## config.mk

```make
export PLATFORM = asap7
export DESIGN_NAME = life_gen_sched
export DESIGN_NICKNAME = d
export VERILOG_FILES = /design/src/rtl/life_pkg.sv /design/src/rtl/life_gen_sched_rule.sv /design/src/rtl/life_gen_sched.sv
export SDC_FILE = /design/constraint.sdc
export NUM_CORES = 1
export LEC_CHECK = 0
export ABC_AREA = 1
export BUFFER_PORTS_ARGS = -buffer_cell BUFx2_ASAP7_75t_R
export CAP_MARGIN = 20
export CORE_UTILIZATION = 30
export CORNER = BC
export CTS_CLUSTER_SIZE = 28
export DETAILED_ROUTE_END_ITERATION = 7
export REMOVE_ABC_BUFFERS = 1
export SLEW_MARGIN = 20
export SYNTH_ARGS = -nofsm -noshare
export SYNTH_HDL_FRONTEND = slang
export SYNTH_HIERARCHICAL = 1
export SYNTH_MINIMUM_KEEP_SIZE = 0
export SYNTH_SLANG_ARGS = --single-unit
```

## constraint.sdc

```tcl
# times in ps, capacitances in fF
create_clock -name clock -period 235 [get_ports clock]
set_input_delay 11.75 -clock clock [delete_from_list [all_inputs] [get_ports clock]]
set_output_delay 11.75 -clock clock [all_outputs]
set_load 1 [all_outputs]
```

## src/rtl/life_pkg.sv

```systemverilog
// Shared types and constants for the Game of Life generation sequencer.
package life_pkg;

  typedef enum logic [2:0] {
    ST_IDLE  = 3'd0,
    ST_READ  = 3'd1,
    ST_ACC   = 3'd2,
    ST_WRITE = 3'd3,
    ST_SWAP  = 3'd4
  } life_state_t;

  localparam logic [2:0] ALIVE_COLOUR_DEF = 3'b111;
  localparam logic [2:0] DEAD_COLOUR_DEF  = 3'b000;

  // Neighbour index of the centre cell and of the last neighbour read.
  localparam logic [3:0] NB_SELF = 4'd4;
  localparam logic [3:0] NB_LAST = 4'd8;

  // Neighbour offset table, raster order (-1,-1)..(+1,+1).
  // Offsets are 2-bit two's complement: 2'b11 = -1, 2'b00 = 0, 2'b01 = +1.
  function automatic logic [1:0] nb_dx(input logic [3:0] k);
    case (k)
      4'd0, 4'd3, 4'd6: nb_dx = 2'b11;
      4'd2, 4'd5, 4'd8: nb_dx = 2'b01;
      default:          nb_dx = 2'b00;
    endcase
  endfunction

  function automatic logic [1:0] nb_dy(input logic [3:0] k);
    case (k)
      4'd0, 4'd1, 4'd2: nb_dy = 2'b11;
      4'd6, 4'd7, 4'd8: nb_dy = 2'b01;
      default:          nb_dy = 2'b00;
    endcase
  endfunction

endpackage

```

## src/rtl/life_gen_sched_rule.sv

```systemverilog
// Conway life rule: a cell lives next generation with exactly 3 neighbours,
// or with 2 neighbours if it is already alive.
module life_rule (
  input  logic       self,
  input  logic [3:0] n,
  output logic       next
);

  // Pure combinational birth/survival decision.
  always_comb begin
    next = (n == 4'd3) | (self & (n == 4'd2));
  end

endmodule

```

## src/rtl/life_gen_sched.sv

```systemverilog
// Sequences one life generation over a double-buffered cell memory:
// nine neighbour reads per cell, rule evaluation, write-back and plot.
module life_gen_sched
  import life_pkg::*;
#(
  parameter int unsigned GRID_W       = 8,
  parameter int unsigned GRID_H       = 8,
  parameter logic [2:0]  ALIVE_COLOUR = ALIVE_COLOUR_DEF,
  parameter logic [2:0]  DEAD_COLOUR  = DEAD_COLOUR_DEF,
  localparam int unsigned XW = $clog2(GRID_W),
  localparam int unsigned YW = $clog2(GRID_H)
) (
  input  logic          clock,
  input  logic          reset,
  input  logic          step,
  input  logic          run,
  output logic          busy,
  output logic          done,
  output logic          buf_sel,
  output logic          rd_en,
  output logic [XW-1:0] rd_x,
  output logic [YW-1:0] rd_y,
  input  logic          rd_data,
  output logic          wr_en,
  output logic [XW-1:0] wr_x,
  output logic [YW-1:0] wr_y,
  output logic          wr_data,
  output logic          plot_en,
  output logic [XW-1:0] plot_x,
  output logic [YW-1:0] plot_y,
  output logic [2:0]    plot_colour
);

  life_state_t   state_q, state_d;
  logic [XW-1:0] x_q, x_d;
  logic [YW-1:0] y_q, y_d;
  logic [3:0]    k_q, k_d;
  logic [3:0]    n_q, n_d;
  logic          self_q, self_d;
  logic          buf_sel_q, buf_sel_d;
  // Tracks the read issued last cycle so its data can be attributed to the right k.
  logic          rd_pend_q, rd_pend_d;
  logic [3:0]    rd_k_q, rd_k_d;

  logic          next_val;
  logic [1:0]    dx, dy;

  life_rule u_rule (
    .self (self_q),
    .n    (n_q),
    .next (next_val)
  );

  // Next-state, coordinate walk and read-data accumulation.
  always_comb begin
    state_d   = state_q;
    x_d       = x_q;
    y_d       = y_q;
    k_d       = k_q;
    n_d       = n_q;
    self_d    = self_q;
    buf_sel_d = buf_sel_q;
    rd_pend_d = (state_q == ST_READ);
    rd_k_d    = k_q;

    if (rd_pend_q) begin
      if (rd_k_q == NB_SELF) self_d = rd_data;
      else                   n_d    = n_q + {3'b000, rd_data};
    end

    case (state_q)
      ST_IDLE: begin
        if (step | run) begin
          state_d = ST_READ;
          x_d     = '0;
          y_d     = '0;
          k_d     = '0;
          n_d     = '0;
        end
      end
      ST_READ: begin
        if (k_q == NB_LAST) state_d = ST_ACC;
        else                k_d     = k_q + 4'd1;
      end
      ST_ACC: begin
        state_d = ST_WRITE;
      end
      ST_WRITE: begin
        n_d = '0;
        k_d = '0;
        x_d = x_q + 1'b1;
        if (x_q == '1) y_d = y_q + 1'b1;
        // Power-of-two grid: x/y roll back to 0 after the last cell.
        if ((x_q == '1) && (y_q == '1)) state_d = ST_SWAP;
        else                            state_d = ST_READ;
      end
      ST_SWAP: begin
        buf_sel_d = ~buf_sel_q;
        state_d   = run ? ST_READ : ST_IDLE;
      end
      default: state_d = ST_IDLE;
    endcase
  end

  // Outputs decoded from registered state; everything is zero when idle.
  always_comb begin
    dx          = nb_dx(k_q);
    dy          = nb_dy(k_q);
    busy        = (state_q != ST_IDLE);
    done        = (state_q == ST_SWAP);
    buf_sel     = buf_sel_q;
    rd_en       = 1'b0;
    rd_x        = '0;
    rd_y        = '0;
    wr_en       = 1'b0;
    wr_x        = '0;
    wr_y        = '0;
    wr_data     = 1'b0;
    plot_en     = 1'b0;
    plot_x      = '0;
    plot_y      = '0;
    plot_colour = '0;
    if (state_q == ST_READ) begin
      rd_en = 1'b1;
      rd_x  = x_q + {{(XW-1){dx[1]}}, dx[0]};
      rd_y  = y_q + {{(YW-1){dy[1]}}, dy[0]};
    end
    if (state_q == ST_WRITE) begin
      wr_en       = 1'b1;
      wr_x        = x_q;
      wr_y        = y_q;
      wr_data     = next_val;
      plot_en     = 1'b1;
      plot_x      = x_q;
      plot_y      = y_q;
      plot_colour = next_val ? ALIVE_COLOUR : DEAD_COLOUR;
    end
  end

  // State registers with asynchronous active-low reset.
  always_ff @(posedge clock or negedge reset) begin
    if (!reset) begin
      state_q   <= ST_IDLE;
      x_q       <= '0;
      y_q       <= '0;
      k_q       <= '0;
      n_q       <= '0;
      self_q    <= 1'b0;
      buf_sel_q <= 1'b0;
      rd_pend_q <= 1'b0;
      rd_k_q    <= '0;
    end else begin
      state_q   <= state_d;
      x_q       <= x_d;
      y_q       <= y_d;
      k_q       <= k_d;
      n_q       <= n_d;
      self_q    <= self_d;
      buf_sel_q <= buf_sel_d;
      rd_pend_q <= rd_pend_d;
      rd_k_q    <= rd_k_d;
    end
  end

endmodule

```

==> impl_metrics.env, run 1 <==
export IMPL_netSwitchingPower_mw=0.5331
export IMPL_crit_arrival_ps=260
export IMPL_required_ps=223
export IMPL_initial_utilization=0.3068
export IMPL_clock_sink_count=24
export IMPL_clkSlewWorstSetupHoldPaths_ps=34
export IMPL_intPower_mw=0.6325
export IMPL_gr_usage_m3=0.09818
export IMPL_area_growth_synth_to_final_pct=30.38
export IMPL_cts_path_max_buffers=2
export IMPL_drtPass1Iterations=4
export IMPL_post_route_drc_count=0
export IMPL_port_buffers=32
export IMPL_layout_core_utilization=0.4000
export IMPL_htree_num_levels=1
export IMPL_dieArea_um2=128.5
export IMPL_synthDistinctLibCells=33
export IMPL_number_of_buffers_inserted_during_clock_tree_synthesis=3
export IMPL_critical_path_startpoint="k_q[3]"
export IMPL_design_portCount=33
export IMPL_hold_viol=0
export IMPL_wire_length_of_the_first_global_routing_pass_um=799
export IMPL_min_period_ps=272.1
export IMPL_die_width_um=11.34
export IMPL_static_leakage_power_nw=19.47
export IMPL_synth_sequential_area_ratio=0.3478
export IMPL_slew_viol_final=0
export IMPL_worstSetupEndpoint="rd_y[2]"
export IMPL_clkLatencyLatePin_ps=38
export IMPL_gr_max_usage_layer="M2"
export IMPL_pwr_density_cell_mw_per_mm2=34180
export IMPL_path_max_fanout=4
export IMPL_dp_worst_setup_slack_ps=2.155
export IMPL_holdCritPathClass="in -> reg"
export IMPL_max_freq_mhz=3675
export IMPL_clock_root_buffer="BUFx2"
export IMPL_yosys_warnings=33
export IMPL_synth_seq_cells=24
export IMPL_failed_checks="setup timing"
export IMPL_regToRegSetupSlack_ps=41
export IMPL_crit_reg2reg_launch="state_q[2]"
export IMPL_outcome="finished, violations left"
export IMPL_relSlewSlack=0.7381
export IMPL_fraction_of_layout_instances_using_a_drive_strength_above_1=0.4070
export IMPL_final_net_count=293
export IMPL_drt_wirelength_per_cell_um=1.368
export IMPL_drv_cap=0
export IMPL_number_of_drc_violations_after_detailed_routing_iteration_0=26
export IMPL_timing_clock_skew_ps=4.308
export IMPL_power_share_sequential=0.218
export IMPL_routed_vias_inst=5.258
export IMPL_m2_usage=0.1096
export IMPL_core_region_area_um2=85.26
export IMPL_tightestPinTransition_ps=83.81
export IMPL_timing_rr_end="k_q[3]"
export IMPL_cp_end_kind="primary output"
export IMPL_n_antenna_cell=0
export IMPL_syn_inst=206
export IMPL_drt_total_wl_um=483
export IMPL_vdd_drop_max_mv=6.866
export IMPL_cp_start_kind="flop"
export IMPL_gpl_final_weighted_congestion=0.5052
export IMPL_report_final_setup_viol=5
export IMPL_placementRows=34
export IMPL_synth_cell_area_um2=26.16
export IMPL_syn_mean_instance_area_um2=0.1270
export IMPL_total_congestion_overflow=0
export IMPL_die_span_in_y_um=11.34
export IMPL_power_combinational_fraction=0.721
export IMPL_worst_r2r_cell_count=4
export IMPL_power_clock_fraction=0.061
export IMPL_m4_usage=0.01574
export IMPL_min_period_over_period=1.158
export IMPL_category_of_the_critical_setup_timing_path="reg -> out"
export IMPL_first_global_vias=1803
export IMPL_final_antenna_net_count=0
export IMPL_rsz_0062_raised_after_global_routing="yes"
export IMPL_final_critical_path_setup_slack_ps=-37.08
export IMPL_switching_share=0.4573
export IMPL_vias_after_detailed_routing=1856
export IMPL_grt_start_max_net_pins=25
export IMPL_detailedPlacementHpwl_um=384
export IMPL_grt_util_all_layers=0.04867
export IMPL_tritoncts="done"
[worst min path at each step]
stage,start,endpoint,slack [ps],depth (start not counted)
detailed placement,reset,k_q[3],26,1
CTS,step,state_q[0],0.6,5
global placement,reset,k_q[3],26,1
floorplan,reset,buf_sel,-5,0
global route,step,state_q[0],0.6,5
finish,step,state_q[0],0.1,5
[stage by stage]
| step | cell area, um2 | power [mW] | TNS [ps] | hold slack, ps | std cells |
|---|---|---|---|---|---|
| after floorplan | 25.78 | 0.8037 | 0 | -5.154 | 213 |
| after detailed placement | 31.32 | 0.9738 | 0 | 26.18 | 327 |
| after global placement | 31.32 | 0.9723 | 0 | 25.58 | 327 |
| final | 34.10 | 1.166 | -97.12 | 0.1432 | 353 |
| after CTS | 32.59 | 1.087 | -110.9 | 0.6392 | 341 |
| after global routing | 34.10 | 1.219 | -143.6 | 0.6302 | 353 |
[cell usage after synthesis]
master / instances / area share
AND2x2: 5 / 0.017
AND2x4: 2 / 0.011
AND3x1: 16 / 0.054
AND5x1: 1 / 0.0045
AO21x1: 9 / 0.030
AO22x1: 1 / 0.0050
AOI21x1: 5 / 0.022
AOI22x1: 1 / 0.0056
BUFx2: 11 / 0.031
BUFx3: 2 / 0.0067
BUFx4f: 1 / 0.0045
BUFx6f: 2 / 0.011
DFFASRHQNx1: 24 / 0.35
FAx1: 2 / 0.016
INVx1: 27 / 0.045
INVx2: 5 / 0.011
INVx3: 2 / 0.0056
INVx4: 2 / 0.0067
NAND2x1: 25 / 0.084
NAND2x2: 3 / 0.017
NAND3x1: 4 / 0.025
NOR2x1: 23 / 0.077
NOR2x2: 3 / 0.017
NOR3x1: 2 / 0.012
NOR3x2: 1 / 0.011
OA21x2: 5 / 0.020
OAI21x1: 12 / 0.054
OAI22x1: 1 / 0.0056
OR2x2: 1 / 0.0033
OR4x1: 1 / 0.0039
TIEHIx1: 1 / 0.0017
XNOR2x2: 2 / 0.012
XOR2x2: 4 / 0.025
[registers in the layout (all words and copies together), names as in the netlist]
signal and flops:
buf_sel 1, k_q 4, n_q 4, rd_k_q 4
rd_pend_q 1, self_q 1, state_q 3, x_q 3
y_q 3
[cell families (layout without fill, tap and decap cells)]
logic type | count (synthesis) | after routing | synth area share
fa+ha+maj | 2 | 2 | 0.01561
compound gates | 34 | 34 | 0.1416
flops | 24 | 24 | 0.3478
xor+xnor | 6 | 6 | 0.03679
buf+inv | 52 | 108 | 0.1215
simple gates | 87 | 87 | 0.3350
other cells | 1 | 24 | 0.001672
[metal layers]
layer | share of wire | routed length [um]
M3 | 0.49 | 236
M5 | 0.037 | 18
M2 | 0.41 | 199
M6 | 0 | 0
M7 | 0 | 0
M4 | 0.058 | 28
[what timing repair did]
item | 4_1_cts | 5_1_grt
endpoints found under the setup margin | 4 | 6
setup buffers | 5 | 13
gates resized for setup | 6 | 12
endpoints found under the hold margin | 26 | 0
hold buffers | 5 | 0
pin swaps | 2 | 12
[worst max-delay path: stages (launching register included)]
cell,delay [ps]
DFFASRHQNx1,53
INVx3,13
NAND2x2,13
NOR2x2,12
AO21x1,20
OA21x2,20
FAx1,17
XOR2x2,30
AO21x1,12
AND3x1,18
BUFx3,13
[layout make-up]
| type | count | area, um2 |
|---|---|---|
| sequential | 24 | 9.098 |
| tap | 68 | 1.983 |
| multi-input combinational | 129 | 14.26 |
| inverter | 36 | 1.823 |
| clock inverter | 1 | 0.07290 |
| tie | 24 | 1.050 |
| timing repair buffer | 68 | 5.599 |
| fill | 463 | 51.16 |
| clock buffer | 3 | 0.2187 |
[layout by cell type, fill, tap and decap left out, types with 2 or more instances in the layout]
master,count
AND2x2,4
AND2x4,3
AND3x1,15
AO21x1,9
AOI21x1,5
BUFx2,35
BUFx3,34
BUFx6f,2
DFFASRHQNx1,24
FAx1,2
INVx1,25
INVx2,7
INVx3,3
INVx4,2
NAND2x1,22
NAND2x2,6
NAND3x1,4
NOR2x1,20
NOR2x2,6
NOR3x1,2
OA21x2,5
OAI21x1,12
TIEHIx1,24
XNOR2x2,2
XOR2x2,4
[power by group through the flow]
stage	Sequential (mW)	Combinational, mW	Clock [mW]
after CTS	0.257	0.757	0.0731
after global placement	0.261	0.711	0
after floorplan	0.275	0.529	0
after detailed placement	0.262	0.712	0
after global routing	0.258	0.883	0.0780
final	0.254	0.840	0.0713
Power figures use the tool's default switching activity.
==> run 2, diff against run 1 <==
CORE_UTILIZATION = 55   (was 30)
HOLD_SLACK_MARGIN = 10.0   (was not set)
PLACE_DENSITY = 0.79   (was not set)
==> impl_metrics.env, run 2 (synthesis gave the netlist of run 1 again) <==
export IMPL_crit_reg2reg_launch="state_q[1]"
export IMPL_timing_critical_path_buf_inv=2
export IMPL_vdd_drop_max_mv=8.299
export IMPL_tightestPinTransition_ps=76.28
export IMPL_failed_checks="setup timing"
export IMPL_final_cell_area_um2=32.51
export IMPL_power_clock_fraction=0.055
export IMPL_number_of_buffers_inserted_during_clock_tree_synthesis=3
export IMPL_switching_share=0.4640
export IMPL_drv_cap=0
export IMPL_grt_util_all_layers=0.07684
export IMPL_timing_rr_end="state_q[0]"
export IMPL_layout_commonest_cell="BUFx2"
export IMPL_worst_hold_path_num_cells=4
export IMPL_cp_end_kind="primary output"
export IMPL_die_width_um=8.896
export IMPL_power_combinational_fraction=0.709
export IMPL_first_global_vias=1809
export IMPL_static_leakage_power_nw=18.32
export IMPL_max_freq_mhz=3696
export IMPL_slew_viol_final=0
export IMPL_gpl_final_weighted_congestion=0.5133
export IMPL_largest_regs="k_q: 4 flops, n_q: 4 flops, rd_k_q: 4 flops"
export IMPL_clkSlewWorstSetupHoldPaths_ps=28
export IMPL_netSwitchingPower_mw=0.5117
export IMPL_wire_length_of_the_first_global_routing_pass_um=782
export IMPL_m4WireLength_um=46
export IMPL_report_final_setup_viol=4
export IMPL_dr_wl_m3_um=228
export IMPL_dpl_cell_area_um2=31.29
export IMPL_initial_utilization=0.5651
export IMPL_gr_usage_m3=0.1620
export IMPL_path_max_fanout=3
export IMPL_detailedPlacementHpwl_um=367.9
export IMPL_critical_path_top_cell_by_count="OA21x2"
export IMPL_area_growth_synth_to_final_pct=24.30
export IMPL_number_of_drc_violations_after_detailed_routing_iteration_0=22
export IMPL_vias_after_detailed_routing=1846
export IMPL_design_portCount=33
export IMPL_worstHoldEndpoint="n_q[3]"
export IMPL_regToRegSetupSlack_ps=33
export IMPL_n_antenna_cell=0
export IMPL_path_depth=10
export IMPL_nFillCells=270
export IMPL_min_period_ps=270.6
export IMPL_category_of_the_critical_setup_timing_path="reg -> out"
export IMPL_holdCritPathClass="in -> reg"
export IMPL_clock_sink_count=24
export IMPL_clkLatencyLatePin_ps=35
export IMPL_final_setup_tns_ps=-74.26
export IMPL_required_ps=223
export IMPL_port_buffers=32
export IMPL_clock_root_buffer="BUFx2"
export IMPL_most_frequent_cells_in_the_layout="BUFx2, INVx1, DFFASRHQNx1, TIEHIx1"
export IMPL_die_span_in_y_um=8.896
export IMPL_htree_num_levels=1
export IMPL_drt_wirelength_per_cell_um=1.411
export IMPL_final_antenna_net_count=0
export IMPL_fraction_of_layout_instances_using_a_drive_strength_above_1=0.3696
export IMPL_worst_r2r_cell_count=7
export IMPL_m2_usage=0.1711
export IMPL_outcome="finished, violations left"
export IMPL_drt_total_wl_um=460
export IMPL_total_congestion_overflow=0
export IMPL_dieArea_um2=79.14
export IMPL_timing_critical_path_max_delay_family="simple AND/OR/NAND/NOR gates"
export IMPL_final_net_count=285
export IMPL_m4_usage=0.02061
export IMPL_crit_path_max_delay_cell_type="DFFASRHQNx1"
export IMPL_post_layout_nonfiller_instances=326
export IMPL_cts_path_max_buffers=2
export IMPL_post_route_drc_count=0
export IMPL_routed_vias_inst=5.663
export IMPL_placementRows=25
export IMPL_core_region_area_um2=46.29
export IMPL_pwr_density_cell_mw_per_mm2=33910
export IMPL_power_share_sequential=0.236
export IMPL_path_cells="INVx3 -> NOR2x1 -> NAND2x1 -> NAND3x1 -> OA21x2 -> FAx1 -> XNOR2x2 -> AND2x2 -> OA21x2 -> BUFx3"
export IMPL_relSlewSlack=0.7616
export IMPL_placed_cells_incl_taps=314
export IMPL_drtPass1Iterations=2
export IMPL_rsz_0062_raised_after_global_routing="yes"
export IMPL_tritoncts="done"
export IMPL_cp_start_kind="flop"
export IMPL_gr_max_usage_layer="M2"
export IMPL_worstHoldStart="step"
export IMPL_timing_clock_skew_ps=2.865
export IMPL_dp_worst_setup_slack_ps=5.895
export IMPL_grt_start_max_net_pins=25
export IMPL_wl_m2_um=172
export IMPL_intPower_mw=0.5910
export IMPL_min_period_over_period=1.151
export IMPL_critPathMaxStageDelay_ps=55
export IMPL_crit_arrival_ps=259
export IMPL_final_critical_path_setup_slack_ps=-35.57
export IMPL_hold_viol=0
-- run 2: metal layers --
layer / share of wire / up-vias
M5: 0.026 / 0
M4: 0.10 / 14
M1: - / 741
M2: 0.37 / 997
M3: 0.50 / 94
M6: 0 / 0
M7: 0 / -
-- run 2: repair_timing --
item	CTS	global route
pin swaps	7	3
endpoints found under the hold margin	27	0
endpoints found under the setup margin	5	5
hold buffers	7	0
setup buffers	1	2
gates resized for setup	10	3
-- run 2: layout make-up --
| class | count | area (um2) | area share |
|---|---|---|---|
| multi-input combinational | 129 | 14.01 | 0.4309 |
| timing repair buffer | 60 | 4.855 | 0.1493 |
| clock buffer | 3 | 0.2187 | 0.006726 |
| tap | 50 | 1.458 | 0.04484 |
| tie | 24 | 1.050 | 0.03229 |
| sequential | 24 | 9.098 | 0.2798 |
| inverter | 36 | 1.823 | 0.05605 |
-- run 2: how the worst max path moves through the flow --
stage	from	endpoint	slack, ps
CTS	k_q[1]	rd_x[2]	-37
floorplan	k_q[0]	rd_x[2]	4
global placement	k_q[1]	rd_x[2]	7
global route	k_q[1]	rd_x[2]	-45
finish	k_q[3]	rd_x[2]	-36
detailed placement	k_q[1]	rd_x[2]	6
-- run 2: worst register-to-register path: cells and delay by family (launching register included) --
| family | cells | stage delay [ps] |
|---|---|---|
| AOI/OAI and AO/OA | 1 | 10 |
| DFF | 1 | 64 |
| and+or+nand+nor | 3 | 66 |
| buffers and inverters | 3 | 53 |
-- run 2: metrics by stage --
stage          power, mW  hold WS, ps  utilization
6_report           1.103        12.21       0.7024
3_5_place_dp       1.002        25.74       0.6759
2_1_floorplan     0.8037       -5.154            -
5_1_grt            1.150        12.94       0.7024
4_1_cts            1.106        11.43       0.6992
3_3_place_gp      0.9981        25.31       0.6759
-- run 2: power by group through the flow --
stage          clock (mW)  sequential, mW  combinational, mW
4_1_cts            0.0632           0.261              0.782
3_5_place_dp            0           0.265              0.737
2_1_floorplan           0           0.275              0.529
5_1_grt            0.0667           0.264              0.819
6_report           0.0610           0.260              0.782
3_3_place_gp            0           0.264              0.734
==> run 3, diff against run 2 <==
BUFFER_PORTS_ARGS = -buffer_cell BUFx4_ASAP7_75t_R   (was -buffer_cell BUFx2_ASAP7_75t_R)
==> impl_metrics.env, run 3 (synthesis gave the netlist of run 1 again) <==
export IMPL_outcome="finished, violations left"
export IMPL_failed_checks="setup timing"
export IMPL_vdd_drop_max_mv=8.586
export IMPL_final_antenna_net_count=0
export IMPL_grt_util_all_layers=0.07948
export IMPL_tightestPinTransition_ps=78.00
export IMPL_report_final_setup_viol=4
export IMPL_htree_num_levels=1
export IMPL_max_freq_mhz=3610
export IMPL_power_combinational_fraction=0.707
export IMPL_first_global_vias=1844
export IMPL_layout_commonest_cell="BUFx4"
export IMPL_power_clock_fraction=0.071
export IMPL_final_cell_area_um2=34.28
export IMPL_n_antenna_cell=0
export IMPL_final_net_count=291
export IMPL_tritoncts="done"
export IMPL_most_frequent_cells_in_the_layout="BUFx4, INVx1"
export IMPL_drtPass1Iterations=2
export IMPL_largest_regs="k_q: 4 flops, n_q: 4 flops, rd_k_q: 4 flops"
export IMPL_crit_arrival_ps=265
export IMPL_detailedPlacementHpwl_um=368.5
export IMPL_die_width_um=8.896
export IMPL_routed_vias_inst=5.652
export IMPL_relSlewSlack=0.7563
export IMPL_initial_utilization=0.5651
export IMPL_number_of_buffers_inserted_during_clock_tree_synthesis=3
export IMPL_placementRows=25
export IMPL_clkLatencyLatePin_ps=37
export IMPL_total_congestion_overflow=0
export IMPL_nFillCells=241
export IMPL_intPower_mw=0.6644
export IMPL_dpl_cell_area_um2=32.02
export IMPL_timing_clock_skew_ps=3.711
export IMPL_cts_path_max_buffers=2
export IMPL_path_max_fanout=4
export IMPL_final_critical_path_setup_slack_ps=-42.01
export IMPL_slew_viol_final=0
export IMPL_post_route_drc_count=0
export IMPL_rsz_0062_raised_after_global_routing="yes"
export IMPL_post_layout_nonfiller_instances=333
export IMPL_die_span_in_y_um=8.896
export IMPL_power_share_sequential=0.222
export IMPL_wire_length_of_the_first_global_routing_pass_um=808
export IMPL_drv_cap=0
export IMPL_switching_share=0.4432
export IMPL_grt_start_max_net_pins=25
export IMPL_area_growth_synth_to_final_pct=31.05
export IMPL_clock_root_buffer="BUFx2"
export IMPL_pwr_density_cell_mw_per_mm2=34810
export IMPL_design_portCount=33
export IMPL_placed_cells_incl_taps=311
export IMPL_min_period_over_period=1.179
export IMPL_drt_total_wl_um=477
export IMPL_required_ps=223
export IMPL_category_of_the_critical_setup_timing_path="reg -> out"
export IMPL_clock_sink_count=24
export IMPL_drt_wirelength_per_cell_um=1.432
export IMPL_core_region_area_um2=46.29
export IMPL_cp_end_kind="primary output"
export IMPL_holdCritPathClass="in -> reg"
export IMPL_dieArea_um2=79.14
export IMPL_final_setup_tns_ps=-110.5
export IMPL_vias_after_detailed_routing=1882
export IMPL_static_leakage_power_nw=20.32
export IMPL_worst_hold_slack_after_final_layout_ps=15.55
export IMPL_number_of_drc_violations_after_detailed_routing_iteration_0=45
export IMPL_gpl_final_weighted_congestion=0.5033
export IMPL_cp_start_kind="flop"
export IMPL_min_period_ps=277.0
export IMPL_fraction_of_layout_instances_using_a_drive_strength_above_1=0.3922
export IMPL_hold_viol=0
export IMPL_port_buffers=32
export IMPL_netSwitchingPower_mw=0.5288
export IMPL_clkSlewWorstSetupHoldPaths_ps=31
[run 3: layer usage]
layer / up-vias / global-route usage / wire (um)
M7: - / 0 / 0
M5: 0 / 0.01883 / 12
M6: 0 / 0 / 0
M2: 1012 / 0.1656 / 175
M1: 754 / - / -
M4: 14 / 0.02167 / 44
M3: 102 / 0.1767 / 244
[run 3: path summary, 6_finish.rpt]
kind | slack (ps) | endpoint | cells past startpoint | from
max | -42 | rd_y[2] | 10 | k_q[3]
min | 16 | n_q[3] | 4 | step
max reg2reg | 31 | state_q[0] | 7 | state_q[1]
min reg2reg | 42 | x_q[1] | 1 | x_q[1]
max in group asynchronous | 194 | k_q[2] | 4 | reset
min in group asynchronous | 21 | state_q[0] | 4 | reset
[run 3: metrics by stage]
stage	utilization	worst slack, ps	power, mW
2_1_floorplan	-	3.925	0.8037
3_3_place_gp	0.6917	-0.2171	1.027
3_5_place_dp	0.6917	-4.863	1.033
4_1_cts	0.7345	-41.50	1.174
5_1_grt	0.7405	-50.78	1.240
6_report	0.7405	-42.01	1.193
[run 3: cell type report]
type	instances	area (um2)	share of cell area
Sequential cell	24	9.098	0.2654
Tap cell	50	1.458	0.04254
Clock buffer	4	0.3937	0.01148
Timing Repair Buffer	66	6.430	0.1876
Multi-Input combinational cell	129	14.03	0.4092
Tie cell	24	1.050	0.03063
Inverter	36	1.823	0.05317
[run 3: timing repair]
item | 4_1_cts | 5_1_grt
pin swaps | 8 | 3
hold endpoints to repair | 27 | 0
hold buffers | 7 | 0
setup endpoints to repair | 4 | 6
setup buffers | 9 | 4
resized for setup | 11 | 3
[run 3: critical path: stages (launching register included)]
cell and delay, ps:
DFFASRHQNx1 57, INVx3 13, NAND2x1 11, NOR2x1 15
AO21x1 21, OA21x2 20, FAx1 17, XOR2x2 30
AO21x1 12, AND3x1 19, BUFx4f 13
[run 3: power by group through the flow]
stage,combinational [mW],sequential [mW],clock (mW)
final,0.844,0.265,0.0843
after global routing,0.883,0.268,0.0888
after CTS,0.824,0.265,0.0854
after detailed placement,0.765,0.268,0
after global placement,0.760,0.267,0
after floorplan,0.529,0.275,0
